`src/rtl/carfield_cfg_pkg.sv`:
```
// Shared configuration for the Carfield clock-divider controller:
// domain count, division width, default-division array type and channel states.
package carfield_cfg_pkg;

  localparam int NumDomains = 6;
  localparam int DivWidth   = 8;

  typedef logic [NumDomains-1:0][DivWidth-1:0] div_array_t;

  localparam div_array_t DefaultDivAll = {NumDomains{DivWidth'(1)}};

  typedef enum logic [1:0] {
    StRun  = 2'd0,
    StPend = 2'd1,
    StOff  = 2'd2
  } div_state_e;

endpackage

```
`src/rtl/carfield_clk_div_ctrl_if.sv`:
```
// Per-domain reconfiguration and status bundle shared by the controller and its channels.
interface carfield_clk_div_ctrl_if #(
  parameter int NumDomains = carfield_cfg_pkg::NumDomains,
  parameter int DivWidth   = carfield_cfg_pkg::DivWidth
) ();

  logic [NumDomains-1:0]               cfg_valid;
  logic [NumDomains-1:0]               cfg_ready;
  logic [NumDomains-1:0][DivWidth-1:0] cfg_div;
  logic [NumDomains-1:0]               cfg_en;
  logic [NumDomains-1:0]               tick;
  logic [NumDomains-1:0]               busy;
  logic [NumDomains-1:0][DivWidth-1:0] cur_div;

  modport master (
    output cfg_valid, cfg_div, cfg_en,
    input  cfg_ready, tick, busy, cur_div
  );

  modport slave (
    input  cfg_valid, cfg_div, cfg_en,
    output cfg_ready, tick, busy, cur_div
  );

endinterface

```
`src/rtl/carfield_clk_div_chan.sv`:
```
// One divided-clock domain: tick counter, shadowed reconfiguration and the
// RUN/PEND/OFF sequencer that applies changes only on a period boundary.
//
// state  | meaning
// StRun  | ticking at cur_div, new request accepted into the shadow
// StPend | ticking on the old schedule, shadow applied at the next tick
// StOff  | no ticks, cnt held at 0, request applied on the next cycle
module carfield_clk_div_chan
  import carfield_cfg_pkg::*;
#(
  parameter int                  DivWidth   = carfield_cfg_pkg::DivWidth,
  parameter int                  Idx        = 0,
  parameter logic [DivWidth-1:0] DefaultDiv = DivWidth'(1),
  parameter logic                DefaultEn  = 1'b1
) (
  input logic                      clk_i,
  input logic                      rst_ni,
  carfield_clk_div_ctrl_if.slave   bus
);

  localparam logic [DivWidth-1:0] One      = DivWidth'(1);
  localparam logic [DivWidth-1:0] ResetDiv = (DefaultDiv == '0) ? One : DefaultDiv;

  div_state_e          state_q, state_d;
  logic [DivWidth-1:0] cnt_q, cnt_d;
  logic [DivWidth-1:0] cur_div_q, cur_div_d;
  logic [DivWidth-1:0] sh_div_q, sh_div_d;
  logic                sh_en_q, sh_en_d;
  logic [DivWidth-1:0] req_div;
  logic                tick;
  logic                accept;

  assign req_div = (bus.cfg_div[Idx] == '0) ? One : bus.cfg_div[Idx];
  assign tick    = (state_q != StOff) && (cnt_q == cur_div_q - One);
  assign accept  = bus.cfg_valid[Idx] && (state_q != StPend);

  assign bus.tick[Idx]      = tick;
  assign bus.cfg_ready[Idx] = (state_q != StPend);
  assign bus.busy[Idx]      = (state_q == StPend);
  assign bus.cur_div[Idx]   = cur_div_q;

  always_comb begin
    state_d   = state_q;
    cur_div_d = cur_div_q;
    sh_div_d  = sh_div_q;
    sh_en_d   = sh_en_q;
    cnt_d     = tick ? '0 : cnt_q + One;
    unique case (state_q)
      StRun: begin
        if (accept) begin
          sh_div_d = req_div;
          sh_en_d  = bus.cfg_en[Idx];
          state_d  = StPend;
        end
      end
      StPend: begin
        if (tick) begin
          cur_div_d = sh_div_q;
          state_d   = sh_en_q ? StRun : StOff;
        end
      end
      default: begin
        cnt_d = '0;
        if (accept) begin
          cur_div_d = req_div;
          state_d   = bus.cfg_en[Idx] ? StRun : StOff;
        end
      end
    endcase
  end

  always_ff @(posedge clk_i) begin
    if (!rst_ni) begin
      state_q   <= DefaultEn ? StRun : StOff;
      cnt_q     <= '0;
      cur_div_q <= ResetDiv;
      sh_div_q  <= '0;
      sh_en_q   <= 1'b0;
    end else begin
      state_q   <= state_d;
      cnt_q     <= cnt_d;
      cur_div_q <= cur_div_d;
      sh_div_q  <= sh_div_d;
      sh_en_q   <= sh_en_d;
    end
  end

endmodule

```
`src/rtl/carfield_clk_div_ctrl.sv`:
```
// Multi-domain clock-enable divider with glitch-free per-domain reconfiguration.
// Flat ports are gathered into the shared bundle; each domain is an independent channel.
module carfield_clk_div_ctrl
  import carfield_cfg_pkg::*;
#(
  parameter int                    NumDomains = carfield_cfg_pkg::NumDomains,
  parameter int                    DivWidth   = carfield_cfg_pkg::DivWidth,
  parameter div_array_t            DefaultDiv = DefaultDivAll,
  parameter logic [NumDomains-1:0] DefaultEn  = {NumDomains{1'b1}}
) (
  input  logic                           clk_i,
  input  logic                           rst_ni,
  input  logic [NumDomains-1:0]          cfg_valid_i,
  output logic [NumDomains-1:0]          cfg_ready_o,
  input  logic [NumDomains*DivWidth-1:0] cfg_div_i,
  input  logic [NumDomains-1:0]          cfg_en_i,
  output logic [NumDomains-1:0]          tick_o,
  output logic [NumDomains-1:0]          busy_o,
  output logic [NumDomains*DivWidth-1:0] cur_div_o
);

  carfield_clk_div_ctrl_if #(
    .NumDomains (NumDomains),
    .DivWidth   (DivWidth)
  ) chan_bus ();

  assign chan_bus.cfg_valid = cfg_valid_i;
  assign chan_bus.cfg_div   = cfg_div_i;
  assign chan_bus.cfg_en    = cfg_en_i;
  assign cfg_ready_o        = chan_bus.cfg_ready;
  assign tick_o             = chan_bus.tick;
  assign busy_o             = chan_bus.busy;
  assign cur_div_o          = chan_bus.cur_div;

  for (genvar g = 0; g < NumDomains; g++) begin : g_chan
    carfield_clk_div_chan #(
      .DivWidth   (DivWidth),
      .Idx        (g),
      .DefaultDiv (DefaultDiv[g]),
      .DefaultEn  (DefaultEn[g])
    ) u_chan (
      .clk_i  (clk_i),
      .rst_ni (rst_ni),
      .bus    (chan_bus)
    );
  end

endmodule
```
`config.mk`:
```
export PLATFORM = asap7
export DESIGN_NAME = carfield_clk_div_ctrl
export DESIGN_NICKNAME = d
export VERILOG_FILES = /design/src/rtl/carfield_cfg_pkg.sv /design/src/rtl/carfield_clk_div_ctrl_if.sv /design/src/rtl/carfield_clk_div_chan.sv /design/src/rtl/carfield_clk_div_ctrl.sv
export SDC_FILE = /design/constraint.sdc
export NUM_CORES = 1
export LEC_CHECK = 0
export BUFFER_PORTS_ARGS = -buffer_cell BUFx4_ASAP7_75t_R
export CORE_ASPECT_RATIO = 0.5
export CORE_MARGIN = 1.2
export CORE_UTILIZATION = 59
export CORNER = TC
export DETAILED_ROUTE_END_ITERATION = 16
export PLACE_DENSITY = 0.88
export SLEW_MARGIN = 0
export SYNTH_ARGS = -nofsm -noshare
export SYNTH_HDL_FRONTEND = slang
export SYNTH_SLANG_ARGS = --single-unit
```
`constraint.sdc`:
```
# times in ps, capacitances in fF
create_clock -name clk_i -period 910 [get_ports clk_i]
set_input_delay 45.5 -clock clk_i [delete_from_list [all_inputs] [get_ports clk_i]]
set_output_delay 45.5 -clock clk_i [all_outputs]
set_load 0.5 [all_outputs]
```
## Word-level counts from Yosys, hierarchy flattened

Index checks and enable logic that the tools add are counted.

| word-level totals | value |
|---|---|
| memories kept | 0 |
| memory bits (writable) | 0 |
| bits of input ports | 62 |
| latch bits | 0 |
| memory bits (read-only) | 0 |
| flip-flop bits (word level) | 162 |

| operators by class | value |
|---|---|
| add/subtract/negate cells | 12 |
| eq/ne operators | 36 |
| multipliers | 0 |
| reductions and logical operators | 60 |
| div/mod/pow operators | 0 |
| multiplexer cells | 60 |
| order comparisons | 0 |
| shifts and indexed selects | 0 |
| bitwise gates (word level) | 13 |

Operator list:

| cell | number |
|---|---|
| two-way mux 8 bit | 18 |
| case mux 8 bit (2 select lines) | 6 |
| two-way mux 2 bit | 30 |
| adder 8 x 1 -> 8 bit (second input constant) | 6 |
| equality test 8 bit | 6 |
| zero test 8 bit | 6 |
| subtractor 8 x 1 -> 8 bit (second input constant) | 6 |
| != test 2 x 1 -> 1 bit (second input constant) | 18 |
| AND reduction 3 bit | 12 |
| case mux 2 bit (2 select lines) | 6 |
| OR reduction 3 bit | 6 |
| NOT 1 bit | 13 |
| equality test 2 x 1 -> 1 bit (second input constant) | 6 |
| logical AND 1 bit | 12 |
| zero test 2 bit | 6 |
| != test 2 bit (second input constant) | 6 |
| AND reduction 2 bit | 6 |
| nonzero test 2 bit | 6 |
| OR reduction 2 bit | 6 |

## Logic depth before layout (Yosys ltp)

Gate-level depths: netlist (run 1).

| depth | value |
|---|---|
| word-level depth | 5 |
| gate-level depth with buffers | 8 |
| depth with buffers taken out | 6 |

## Cells and area by module

Synthesis (run 1) repeated with hierarchy kept, for this count alone.

| unflattened totals | value |
|---|---|
| cells, all modules | 1344 |
| area, all modules | 158.310 um^2 |

By module, submodules not included:

| module | instances | sequential area each (um^2) | area each (um^2) | cells each |
|---|---|---|---|---|
| carfield_clk_div_chan at g_chan[0].u_chan ... | 5 | 7.873 | 26.375 | 223 |
| carfield_clk_div_chan at g_chan[5].u_chan | 1 | 7.873 | 26.434 | 229 |

## Worst setup path after synthesis (run 1)

OpenSTA, ideal clock, no wires.

| timing | value |
|---|---|
| path kind | register to register |
| from | register g_chan[2].u_chan.cur_div_q[3] |
| to | register g_chan[2].u_chan.cur_div_q[0] |
| setup slack | 587.2 ps |
| arrival time | 302.5 ps |
| cell stages (with the launch flop) | 8 |
| data required time | 889.7 ps |
| clock period less this slack | 322.8 ps |
| setup time | 20.3 ps |
| path through | DFFHQNx1 XNOR2x2 OR4x1 OA211x2 OR4x1 BUFx3 NAND2x2 AO221x2 |

| between the ends | value |
|---|---|
| longest elaborated chain between the ends | 5 |

RTL lines:

| element | line | RTL |
|---|---|---|
| start, declared | carfield_clk_div_chan.sv:26 | `logic [DivWidth-1:0] cur_div_q, cur_div_d;` |
| start signal, assigned | carfield_clk_div_chan.sv:76 | `cur_div_q <= ResetDiv;` |
| start signal, assigned | carfield_clk_div_chan.sv:82 | `cur_div_q <= cur_div_d;` |
| subtractor 8 x 1 -> 8 bit | carfield_clk_div_chan.sv:34 | `assign tick = (state_q != StOff) && (cnt_q == cur_div_q - One);` |
| equality test 8 bit | carfield_clk_div_chan.sv:34 |  |
| logical AND 1 bit | carfield_clk_div_chan.sv:34 |  |
| != test 2 x 1 -> 1 bit (no source line) | n/a |  |
| AND reduction 3 bit (no source line) | n/a |  |

Every way passes these cells.
A chain may end at the register's enable or synchronous reset.

## Final worst setup path (run 1)

| timing | value |
|---|---|
| from | register g_chan[0].u_chan.cur_div_q[0] |
| to | output tick_o[0] |

| between the ends | value |
|---|---|
| longest elaborated chain between the ends | 3 |

RTL lines:

| element | line | RTL |
|---|---|---|
| start, declared | carfield_clk_div_chan.sv:26 |  |
| start signal, assigned | carfield_clk_div_chan.sv:76 |  |
| start signal, assigned | carfield_clk_div_chan.sv:82 |  |
| subtractor 8 x 1 -> 8 bit | carfield_clk_div_chan.sv:34 |  |
| equality test 8 bit | carfield_clk_div_chan.sv:34 |  |
| logical AND 1 bit | carfield_clk_div_chan.sv:34 |  |
| end, declared | carfield_clk_div_ctrl.sv:17 | `output logic [NumDomains-1:0] tick_o,` |

Every way passes these cells.

==> metrics, run 1 <==
P&R area growth vs syn 15.1%; CTS H-Tree Depth 4; WS Path Type flop to output pin; CTS Sinks 162; register area share after synthesis 0.354; crit path to tick_o[0]; R2R cell count 6; CTS Buf Count 17; Worst Setup Start Kind flop; crit path DAT 388 ps; Peak VDD IR 3.40 mV; # Max-Cap Violations 0; crit path launch g_chan[0].u_chan.cur_div_q[0]; Yosys warnings 1; WL final 2.61 mm; worst-path fanout max 12; post-synth top area share 0.354; post-detailed-route count of antenna-violating nets 0; # IOs 128; reg-to-reg endpoint g_chan[0].u_chan.cur_div_q[0]; number of diodes 0; share of cells above drive strength 1 0.461; post-synth top area cell DFFHQNx1; largest net degree at the start of global routing 103; fin area 153 um^2; top cells by area, synth DFFHQNx1, OA211x2, NAND2x1; total power draw 1110 uW; Slew @ Worst Pin 221 ps; CP required 865 ps; max_slew headroom 0.310; postcts setup bufs 0; Post-Syn Area 133 um^2; Fmax 2.31 GHz; CTS tree built; Slowest cell on crit path DFFHQNx1; Hold Crit Depth 4; Final period util 0.476; clock buffer depth 2; Fill cells 1022; Cell Chain, Critical Path AND4x1 -> XNOR2x2 -> AO221x1 -> OR4x1 -> NOR2x1 -> BUFx4; PwrDens 7260 nW/um^2; clock slew at reported path FFs 17 ps; Min-Delay Path Class input pin to flop; Synth Net Count 1087; Residual DRC 0; Static Leakage 0.148 uW; hpwl dp 1.88 mm; routability cong. 0.547; PortBufs 127; first-pass GRT wire length 4.22 mm; clk root buf BUFx4; starting density of the core 0.614; vias 9636; RSZ-0062 raised after global routing false; vias in the first global route 9166; post-DR wirelength/cell 2.07 um; Clock Skew 6.90 ps; drt initial violations 368; Synth Flop Type DFFHQNx1; DIE HEIGHT 13.0 um; post-CTS resize count 0; Synth Register Bits 162; # setup viols final 0; outcome completed; core area 217 um^2; CP endpoint kind output pin; placed inst area 144 um^2; Setup TNS 0 ps; Die X 23.7 um; FFs w/ async S/R, synth 0; drt first pass iters 4; Nets 1233; RR Startpoint g_chan[0].u_chan.cur_div_q[0]; Final Max Tran Viols 0; gr usage total 0.103; # rows 38; grt ovf 0; Synth top cells by count DFFHQNx1, NAND2x1, OA211x2; cell count after synthesis 1025; register-to-register setup slack 542 ps; top-count cell post-synth DFFHQNx1; die area 308 um^2; cts hold-fix bufs 45; Syn Area/Cell 0.130 um^2; CP max stage delay 74 ps; min Tclk post-route 433 ps; Hold Violations, Final 0; Vias/cell 7.65; Yosys cell types 38; Worst-Skew Late Latency 88 ps
## critical path: cells and delay by family (launching register included)
kind	cells	cell delay (ps)
XOR/XNOR	1	37
buffers and inverters	1	28
flip-flops	1	74
AND/OR/NAND/NOR	3	130
AO/OA/AOI/OAI	1	30
## layout by cell type, fill, tap and decap left out, types with 25 or more instances in the layout
cell / instances
AND3x1: 35
BUFx2: 63
NAND2x1: 140
XNOR2x2: 40
OA21x2: 25
AND2x2: 75
BUFx4: 128
DFFHQNx1: 162
XOR2x2: 30
AO21x1: 52
OR3x1: 42
INVx1: 97
OA211x2: 123
## per-layer routing
metal / GRT usage / part of all wire / routed length (um) / vias to the layer above
M7: 0 / 0 / 0 / -
M6: 0 / 0 / 0 / 0
M5: 0.0349 / 0.044 / 114 / 0
M4: 0.0280 / 0.073 / 191 / 120
M3: 0.220 / 0.51 / 1350 / 529
M2: 0.219 / 0.37 / 960 / 5142
M1: - / - / - / 3845
## sequential cells by signal (all words and copies together), names as in the netlist
| register | cells |
|---|---|
| g_chan.u_chan.state_q | 12 |
| g_chan.u_chan.cnt_q | 48 |
| g_chan.u_chan.sh_en_q | 6 |
| g_chan.u_chan.cur_div_q | 48 |
| g_chan.u_chan.sh_div_q | 48 |
## logic make-up after synthesis
family / count (synthesis) / synth area share
AND/OR/NAND/NOR: 385 / 0.274
XOR/XNOR: 71 / 0.0856
flip-flops: 162 / 0.354
AO/OA/AOI/OAI: 252 / 0.221
buffers and inverters: 155 / 0.0656
## layout make-up
type,count,area [um^2],area share
Sequential cell,162,47.2,0.308
Inverter,97,4.24,0.0277
Clock buffer,31,5.09,0.0332
Clock inverter,1,0.0729,0.000475
Multi-Input combinational cell,708,77.3,0.504
Timing Repair Buffer,185,17.2,0.112
Tap cell,76,2.22,0.0145
## metrics by stage
| stage | hold WS (ps) | utilization | std cells | setup slack, ps |
|---|---|---|---|---|
| final | 13.6 | 0.706 | 1260 | 477 |
| after global routing | 8.65 | 0.706 | 1260 | 464 |
| after CTS | 0.0524 | 0.702 | 1248 | 474 |
| after detailed placement | 66.1 | 0.663 | 1171 | 542 |
| after global placement | 64.1 | 0.663 | 1171 | 552 |
| after floorplan | 59.2 | - | 1025 | 587 |
## worst min path at each step
stage	start	to
after floorplan	cfg_valid_i[2]	g_chan[2].u_chan.state_q[0]
after global placement	g_chan[2].u_chan.state_q[0]	g_chan[2].u_chan.state_q[0]
after detailed placement	g_chan[2].u_chan.state_q[0]	g_chan[2].u_chan.state_q[0]
after CTS	cfg_div_i[13]	g_chan[1].u_chan.sh_div_q[5]
after global routing	cfg_en_i[3]	g_chan[3].u_chan.sh_en_q
final	cfg_valid_i[3]	g_chan[3].u_chan.state_q[0]
## power by group
group	leakage (uW)	switching [uW]	total, uW	internal (uW)
Sequential	0.0361	62.2	375	313
Clock	0.00729	76.9	187	110
Combinational	0.105	259	552	293
Total	0.148	398	1110	715
Note: power is estimated with default switching activity, not from simulation.
==> run 2, diff against run 1 <==
ABC_AREA = 1   (was default)
clock period = 400 ps   (was 910 ps; I/O delays follow)
==> run 2 against run 1 <==
Against the previous run:
- die area rose by 8.8%
- sequential share of layout area fell by 4.1 points
- register-to-register slack got worse by 510 ps
- via count rose by 9.5%
- worst setup slack got worse by 470 ps
- worst hold slack got worse by 10 ps
- sequential cell count did not move
- core utilization rose by 3.0 points
- cell count rose by 22%
- combinational power rose to 3.2 times the previous value
- critical path depth rose by 5
- power rose to 2.9 times the previous value
- critical path type unchanged
- largest power group unchanged
==> metrics, run 2 <==
Final Util 0.736; DIE HEIGHT 13.6 um; Static Leakage 0.160 uW; Worst-Skew Late Latency 81 ps; simple-gate portion of the synthesized area 0.294; P&R area growth vs syn 20.2%; # Max-Cap Violations 0; sequential share of power 0.253; DP Cell Count 1409; Nets 1509; CTS Buf Count 17; grt ovf 0; Syn Area/Cell 0.120 um^2; Synth Register Bits 162; Synth top cells by count NOR2x1, INVx1, DFFHQNx1; CTS Sinks 162; Slew @ Worst Pin 173 ps; worst-path fanout max 4; fin cells 1540; CTS H-Tree Depth 4; drt first pass iters 4; DR WL M4 219 um; starting density of the core 0.612; Residual DRC 0; Largest regs g_chan.u_chan.cnt_q x48, g_chan.u_chan.cur_div_q x48, g_chan.u_chan.sh_div_q x48; hpwl dp 2.06 mm; die area 335 um^2; cell count after synthesis 1224; largest net degree at the start of global routing 55; Sw Share 0.408; first-pass GRT wire length 4.65 mm; post-synth top area share 0.321; Final Max Tran Viols 0; Peak VDD IR 7.88 mV; Yosys warnings 1; WS Path Type flop to output pin; Routed M2 length 1.05 mm; gr usage total 0.104; xor-xnor portion of the synthesized cell area 0.0848; CP required 380 ps; clock slew at reported path FFs 13 ps; top cells by area, synth DFFHQNx1, NOR2x1, AOI21x1; Fmax 2.56 GHz; crit path DAT 370 ps; min Tclk post-route 390 ps; WL final 2.83 mm; drt initial violations 130; Hold Violations, Final 0; post-synthesis compound-gate area fraction 0.220; vias 10600; # setup viols final 0; post-synth top area cell DFFHQNx1; CTS tree built; FFs w/ async S/R, synth 0; register-to-register setup slack 27 ps; CP endpoint kind output pin; PortBufs 127; Worst Setup Start Kind flop; combinational cell fraction of total power 0.552; commonest non-fill, non-tap cells in the layout NOR2x1, INVx1, DFFHQNx1, BUFx4; most common cell after layout, fill and taps aside NOR2x1; clock buffer depth 2; Synth Net Count 1286; Die X 24.7 um; max_slew headroom 0.461; Int Pwr 1900 uW; register area share after synthesis 0.321; clock share of power 0.194; top-count cell post-synth NOR2x1; # IOs 128; Synth Flop Type DFFHQNx1; post-DR wirelength/cell 1.84 um; clk root buf BUFx8; largest family of logic cells by synthesized area simple AND/OR/NAND/NOR gates; routability cong. 0.547; M3 WL post-DR 1.44 mm; Min-Delay Path Class input pin to flop; Yosys cell types 35; Sw Pwr 1310 uW; core area 240 um^2; PwrDens 18200 nW/um^2; Adder-Cell Fraction of Synth Area 0; outcome completed; number of diodes 0; Post-Syn Area 147 um^2; share of cells above drive strength 1 0.305; vias in the first global route 10300; Clock Skew 9.35 ps; Vias/cell 6.85; post-detailed-route count of antenna-violating nets 0; Final period util 0.975; # rows 40
-- run 2: changes by cell type in the layout (fill, tap and decap cells not counted), sizes merged, moves of 15 or more --
cell	before	now
OA211	123	1
AOI21	11	93
NAND2	141	104
OR4	18	2
NOR2	13	218
OAI21	15	69
AO21	52	93
XNOR2	41	14
INV	98	211
AND2	77	25
XOR2	30	63
BUF	216	266
NOR3	1	16
OR3	42	2
-- run 2: power by group through the flow --
stage               Sequential (uW)  Clock [uW]  Combinational [uW]
finish                          814         625                1770
global route                    822         645                1870
CTS                             814         628                1740
detailed placement              828           0                1710
global placement                825           0                1690
floorplan                       816           0                1440
-- run 2: per-layer routing --
| layer | GRT usage | up-vias | share of wire |
|---|---|---|---|
| M6 | 0 | 2 | 0 |
| M1 | - | 4295 | - |
| M4 | 0.0247 | 119 | 0.077 |
| M2 | 0.224 | 5612 | 0.37 |
| M5 | 0.0325 | 2 | 0.040 |
| M7 | 0.00104 | - | 0.0011 |
| M3 | 0.224 | 524 | 0.51 |
-- run 2: cell type report --
class	instances	area (um^2)
repair buffers	236	21.5
multi-input cells	821	88.1
well taps	80	2.33
flip-flops and latches	162	47.3
fillers	1087	63.5
inverters	209	9.46
clock inverters	2	0.146
clock buffers	30	7.99
-- run 2: worst paths after layout --
kind / startpoint / to / cells past startpoint
worst max-delay path: g_chan[3].u_chan.cur_div_q[1] / tick_o[3] / 11
worst min-delay path: cfg_div_i[29] / g_chan[3].u_chan.sh_div_q[5] / 5
worst max register to register: g_chan[3].u_chan.cur_div_q[1] / g_chan[3].u_chan.cnt_q[3] / 13
worst min register to register: g_chan[2].u_chan.sh_en_q / g_chan[2].u_chan.sh_en_q / 1
-- run 2: critical path, stage by stage (launching register included) --
cell and delay [ps]:
DFFHQNx1 64, BUFx3 32, AOI21x1 13, INVx1 11, NAND2x1 18, XOR2x2 31, NAND2x1 13, NOR2x1 15
NAND2x1 16, NOR2x1 14, OA211x2 40, BUFx4f 19
-- run 2: metrics by stage --
| stage | setup TNS (ps) | setup slack, ps | hold WS [ps] | area (um^2) | power [uW] |
|---|---|---|---|---|---|
| after floorplan | 0 | 45.1 | 28.2 | 147 | 2260 |
| after global placement | 0 | 35.1 | 51.0 | 161 | 2510 |
| after detailed placement | 0 | 25.0 | 52.0 | 161 | 2540 |
| after CTS | 0 | 0.383 | 0.252 | 176 | 3180 |
| after global routing | -2.60 | -2.60 | 0.712 | 177 | 3330 |
| final | 0 | 9.88 | 3.19 | 177 | 3210 |
-- run 2: cell families after synthesis --
kind of cell           after synthesis
XOR/XNOR                            77
flip-flops                         162
buffers and inverters              241
AO/OA/AOI/OAI                      300
AND/OR/NAND/NOR                    444
-- run 2: timing repair --
action	CTS	global route
hold buffers	86	1
resized for setup	1	4
pin swaps	0	11
setup endpoints to repair	1	3
setup buffers	1	12
hold endpoints to repair	102	1
==> run 3, diff against run 2 <==
--- a/config.mk
+++ b/config.mk
@@ -8,2 +8,3 @@
 export ABC_AREA = 1
+export ABC_CLOCK_PERIOD_IN_PS = 400
 export BUFFER_PORTS_ARGS = -buffer_cell BUFx4_ASAP7_75t_R
--- a/constraint.sdc
+++ b/constraint.sdc
@@ -4,2 +4,2 @@
 set_output_delay 20 -clock clk_i [all_outputs]
-set_load 0.5 [all_outputs]
+set_load 2 [all_outputs]
==> run 3 against run 2 <==
Against the previous run:
- critical path depth stayed put
- clock power about the same
- largest power group unchanged
- register-to-register slack about the same
- largest cell class unchanged
- worst hold slack worse by 0.55 ps
- global-route usage is essentially flat
- clock skew grew 0.067 ps
- critical path type unchanged
==> metrics, run 3 (same netlist as run 2, synthesis figures left out) <==
critical path's most frequent cell NAND2x1; grt ovf 0; register-to-register setup slack 29 ps; DR WL M4 225 um; DP Cell Count 1409; P&R area growth vs syn 20.4%; Worst Setup Start Kind flop; drt initial violations 149; hold path start cfg_div_i[29]; # IOs 128; fin area 177 um^2; Vias/cell 6.83; min Tclk post-route 391 ps; most common cell after layout, fill and taps aside NOR2x1; CP required 380 ps; Hold Crit Depth 5; Die X 24.7 um; Final Max Tran Viols 0; RSZ-0062 raised after global routing true; Clock Skew 9.42 ps; clock share of power 0.191; crit path launch g_chan[3].u_chan.cur_div_q[1]; reg-to-reg endpoint g_chan[2].u_chan.cur_div_q[2]; R2R cell count 13; Fill cells 1081; fin cells 1543; WS Path Type flop to output pin; Residual DRC 0; clk root buf BUFx8; Min-Delay Path Class input pin to flop; routability cong. 0.547; worst-path fanout max 4; largest net degree at the start of global routing 55; Slowest cell on crit path DFFHQNx1; PwrDens 18500 nW/um^2; # rows 40; CTS Buf Count 17; number of diodes 0; # setup viols final 0; DIE HEIGHT 13.6 um; RR Startpoint g_chan[2].u_chan.cur_div_q[1]; share of cells above drive strength 1 0.306; CTS Sinks 162; die area 335 um^2; # Max-Cap Violations 0; max_slew headroom 0.454; outcome completed; CP max stage delay 64 ps; combinational cell fraction of total power 0.561; Setup TNS 0 ps; Fmax 2.56 GHz; sequential share of power 0.248; CTS tree built; crit path DAT 371 ps; Static Leakage 0.161 uW; PortBufs 127; Hold Violations, Final 0; M3 WL post-DR 1.44 mm; CP endpoint kind output pin; starting density of the core 0.612; first-pass GRT wire length 4.65 mm; Sw Pwr 1370 uW; vias in the first global route 10300; hpwl dp 2.06 mm; post-detailed-route count of antenna-violating nets 0; drt first pass iters 4; commonest non-fill, non-tap cells in the layout NOR2x1, INVx1, DFFHQNx1, BUFx4, NAND2x1; top sig layer M7; gr usage total 0.104; clock slew at reported path FFs 13 ps; placed inst area 161 um^2; Nets 1512; Sw Share 0.417; core area 240 um^2; Largest regs g_chan.u_chan.cnt_q x48, g_chan.u_chan.cur_div_q x48, g_chan.u_chan.sh_div_q x48; Cell Chain, Critical Path BUFx3 -> AOI21x1 -> INVx1 -> NAND2x1 -> XOR2x2 -> NAND2x1 -> NOR2x1 -> NAND2x1 -> NOR2x1 -> OA211x2 -> BUFx6f; post-DR wirelength/cell 1.84 um; Slew @ Worst Pin 175 ps; hold endpoint g_chan[3].u_chan.sh_div_q[5]; Final Util 0.737; vias 10500; WL final 2.84 mm; Routed M2 length 1.05 mm; clock buffer depth 2; Final period util 0.978; Peak VDD IR 7.96 mV; Worst-Skew Late Latency 81 ps; Int Pwr 1910 uW; CTS H-Tree Depth 4
[run 3: power by group through the flow]
stage	Combinational (uW)	Sequential (uW)	Clock [uW]
6_report	1840	812	626
5_1_grt	1930	819	646
4_1_cts	1800	814	628
3_5_place_dp	1770	828	0
3_3_place_gp	1740	825	0
2_1_floorplan	1490	816	0
[run 3: per-stage QoR]
step | total power [uW] | hold slack (ps) | worst slack (ps)
finish | 3280 | 2.64 | 8.70
global route | 3400 | 0.712 | -1.03
CTS | 3240 | 0.252 | 2.12
detailed placement | 2590 | 52.0 | 25.0
global placement | 2570 | 51.0 | 35.1
floorplan | 2310 | 28.2 | 44.1
[run 3: worst max path at each step]
| stage | to | slack [ps] | cells after the start |
|---|---|---|---|
| 6_report | tick_o[3] | 9 | 11 |
| 5_1_grt | tick_o[3] | -1 | 11 |
| 4_1_cts | tick_o[2] | 2 | 8 |
| 3_5_place_dp | g_chan[3].u_chan.cur_div_q[5] | 25 | 11 |
| 3_3_place_gp | g_chan[3].u_chan.cnt_q[5] | 35 | 10 |
| 2_1_floorplan | g_chan[3].u_chan.cur_div_q[0] | 44 | 11 |
[run 3: worst max-delay path: cells and delay by family, from the launching register on]
kind                      cells  cell delay, ps
AOI/OAI and AO/OA             2              54
xor gates and xnor gates      1              30
buffers and inverters         3              62
DFF                           1              64
and+or+nand+nor               5              77
[run 3: routing by layer]
| metal | track usage | up-vias |
|---|---|---|
| M1 | - | 4301 |
| M2 | 0.224 | 5576 |
| M3 | 0.225 | 539 |
| M4 | 0.0246 | 119 |
| M5 | 0.0328 | 2 |
| M6 | 0 | 2 |
| M7 | 0.00104 | - |
[run 3: what timing repair did]
| action | in CTS | in global routing |
|---|---|---|
| setup endpoints to repair | 1 | 4 |
| hold buffers | 86 | 1 |
| hold endpoints to repair | 102 | 1 |
| pin swaps | 0 | 11 |
| resized for setup | 1 | 4 |
| setup buffers | 2 | 13 |
[run 3: layout make-up]
class,count,area (um^2),share of cell area
multi-input cells,821,88.0,0.497
flip-flops and latches,162,47.3,0.267
repair buffers,239,21.8,0.123
inverters,209,9.46,0.0534
clock buffers,30,7.99,0.0451
well taps,80,2.33,0.0132
clock inverters,2,0.146,0.000824
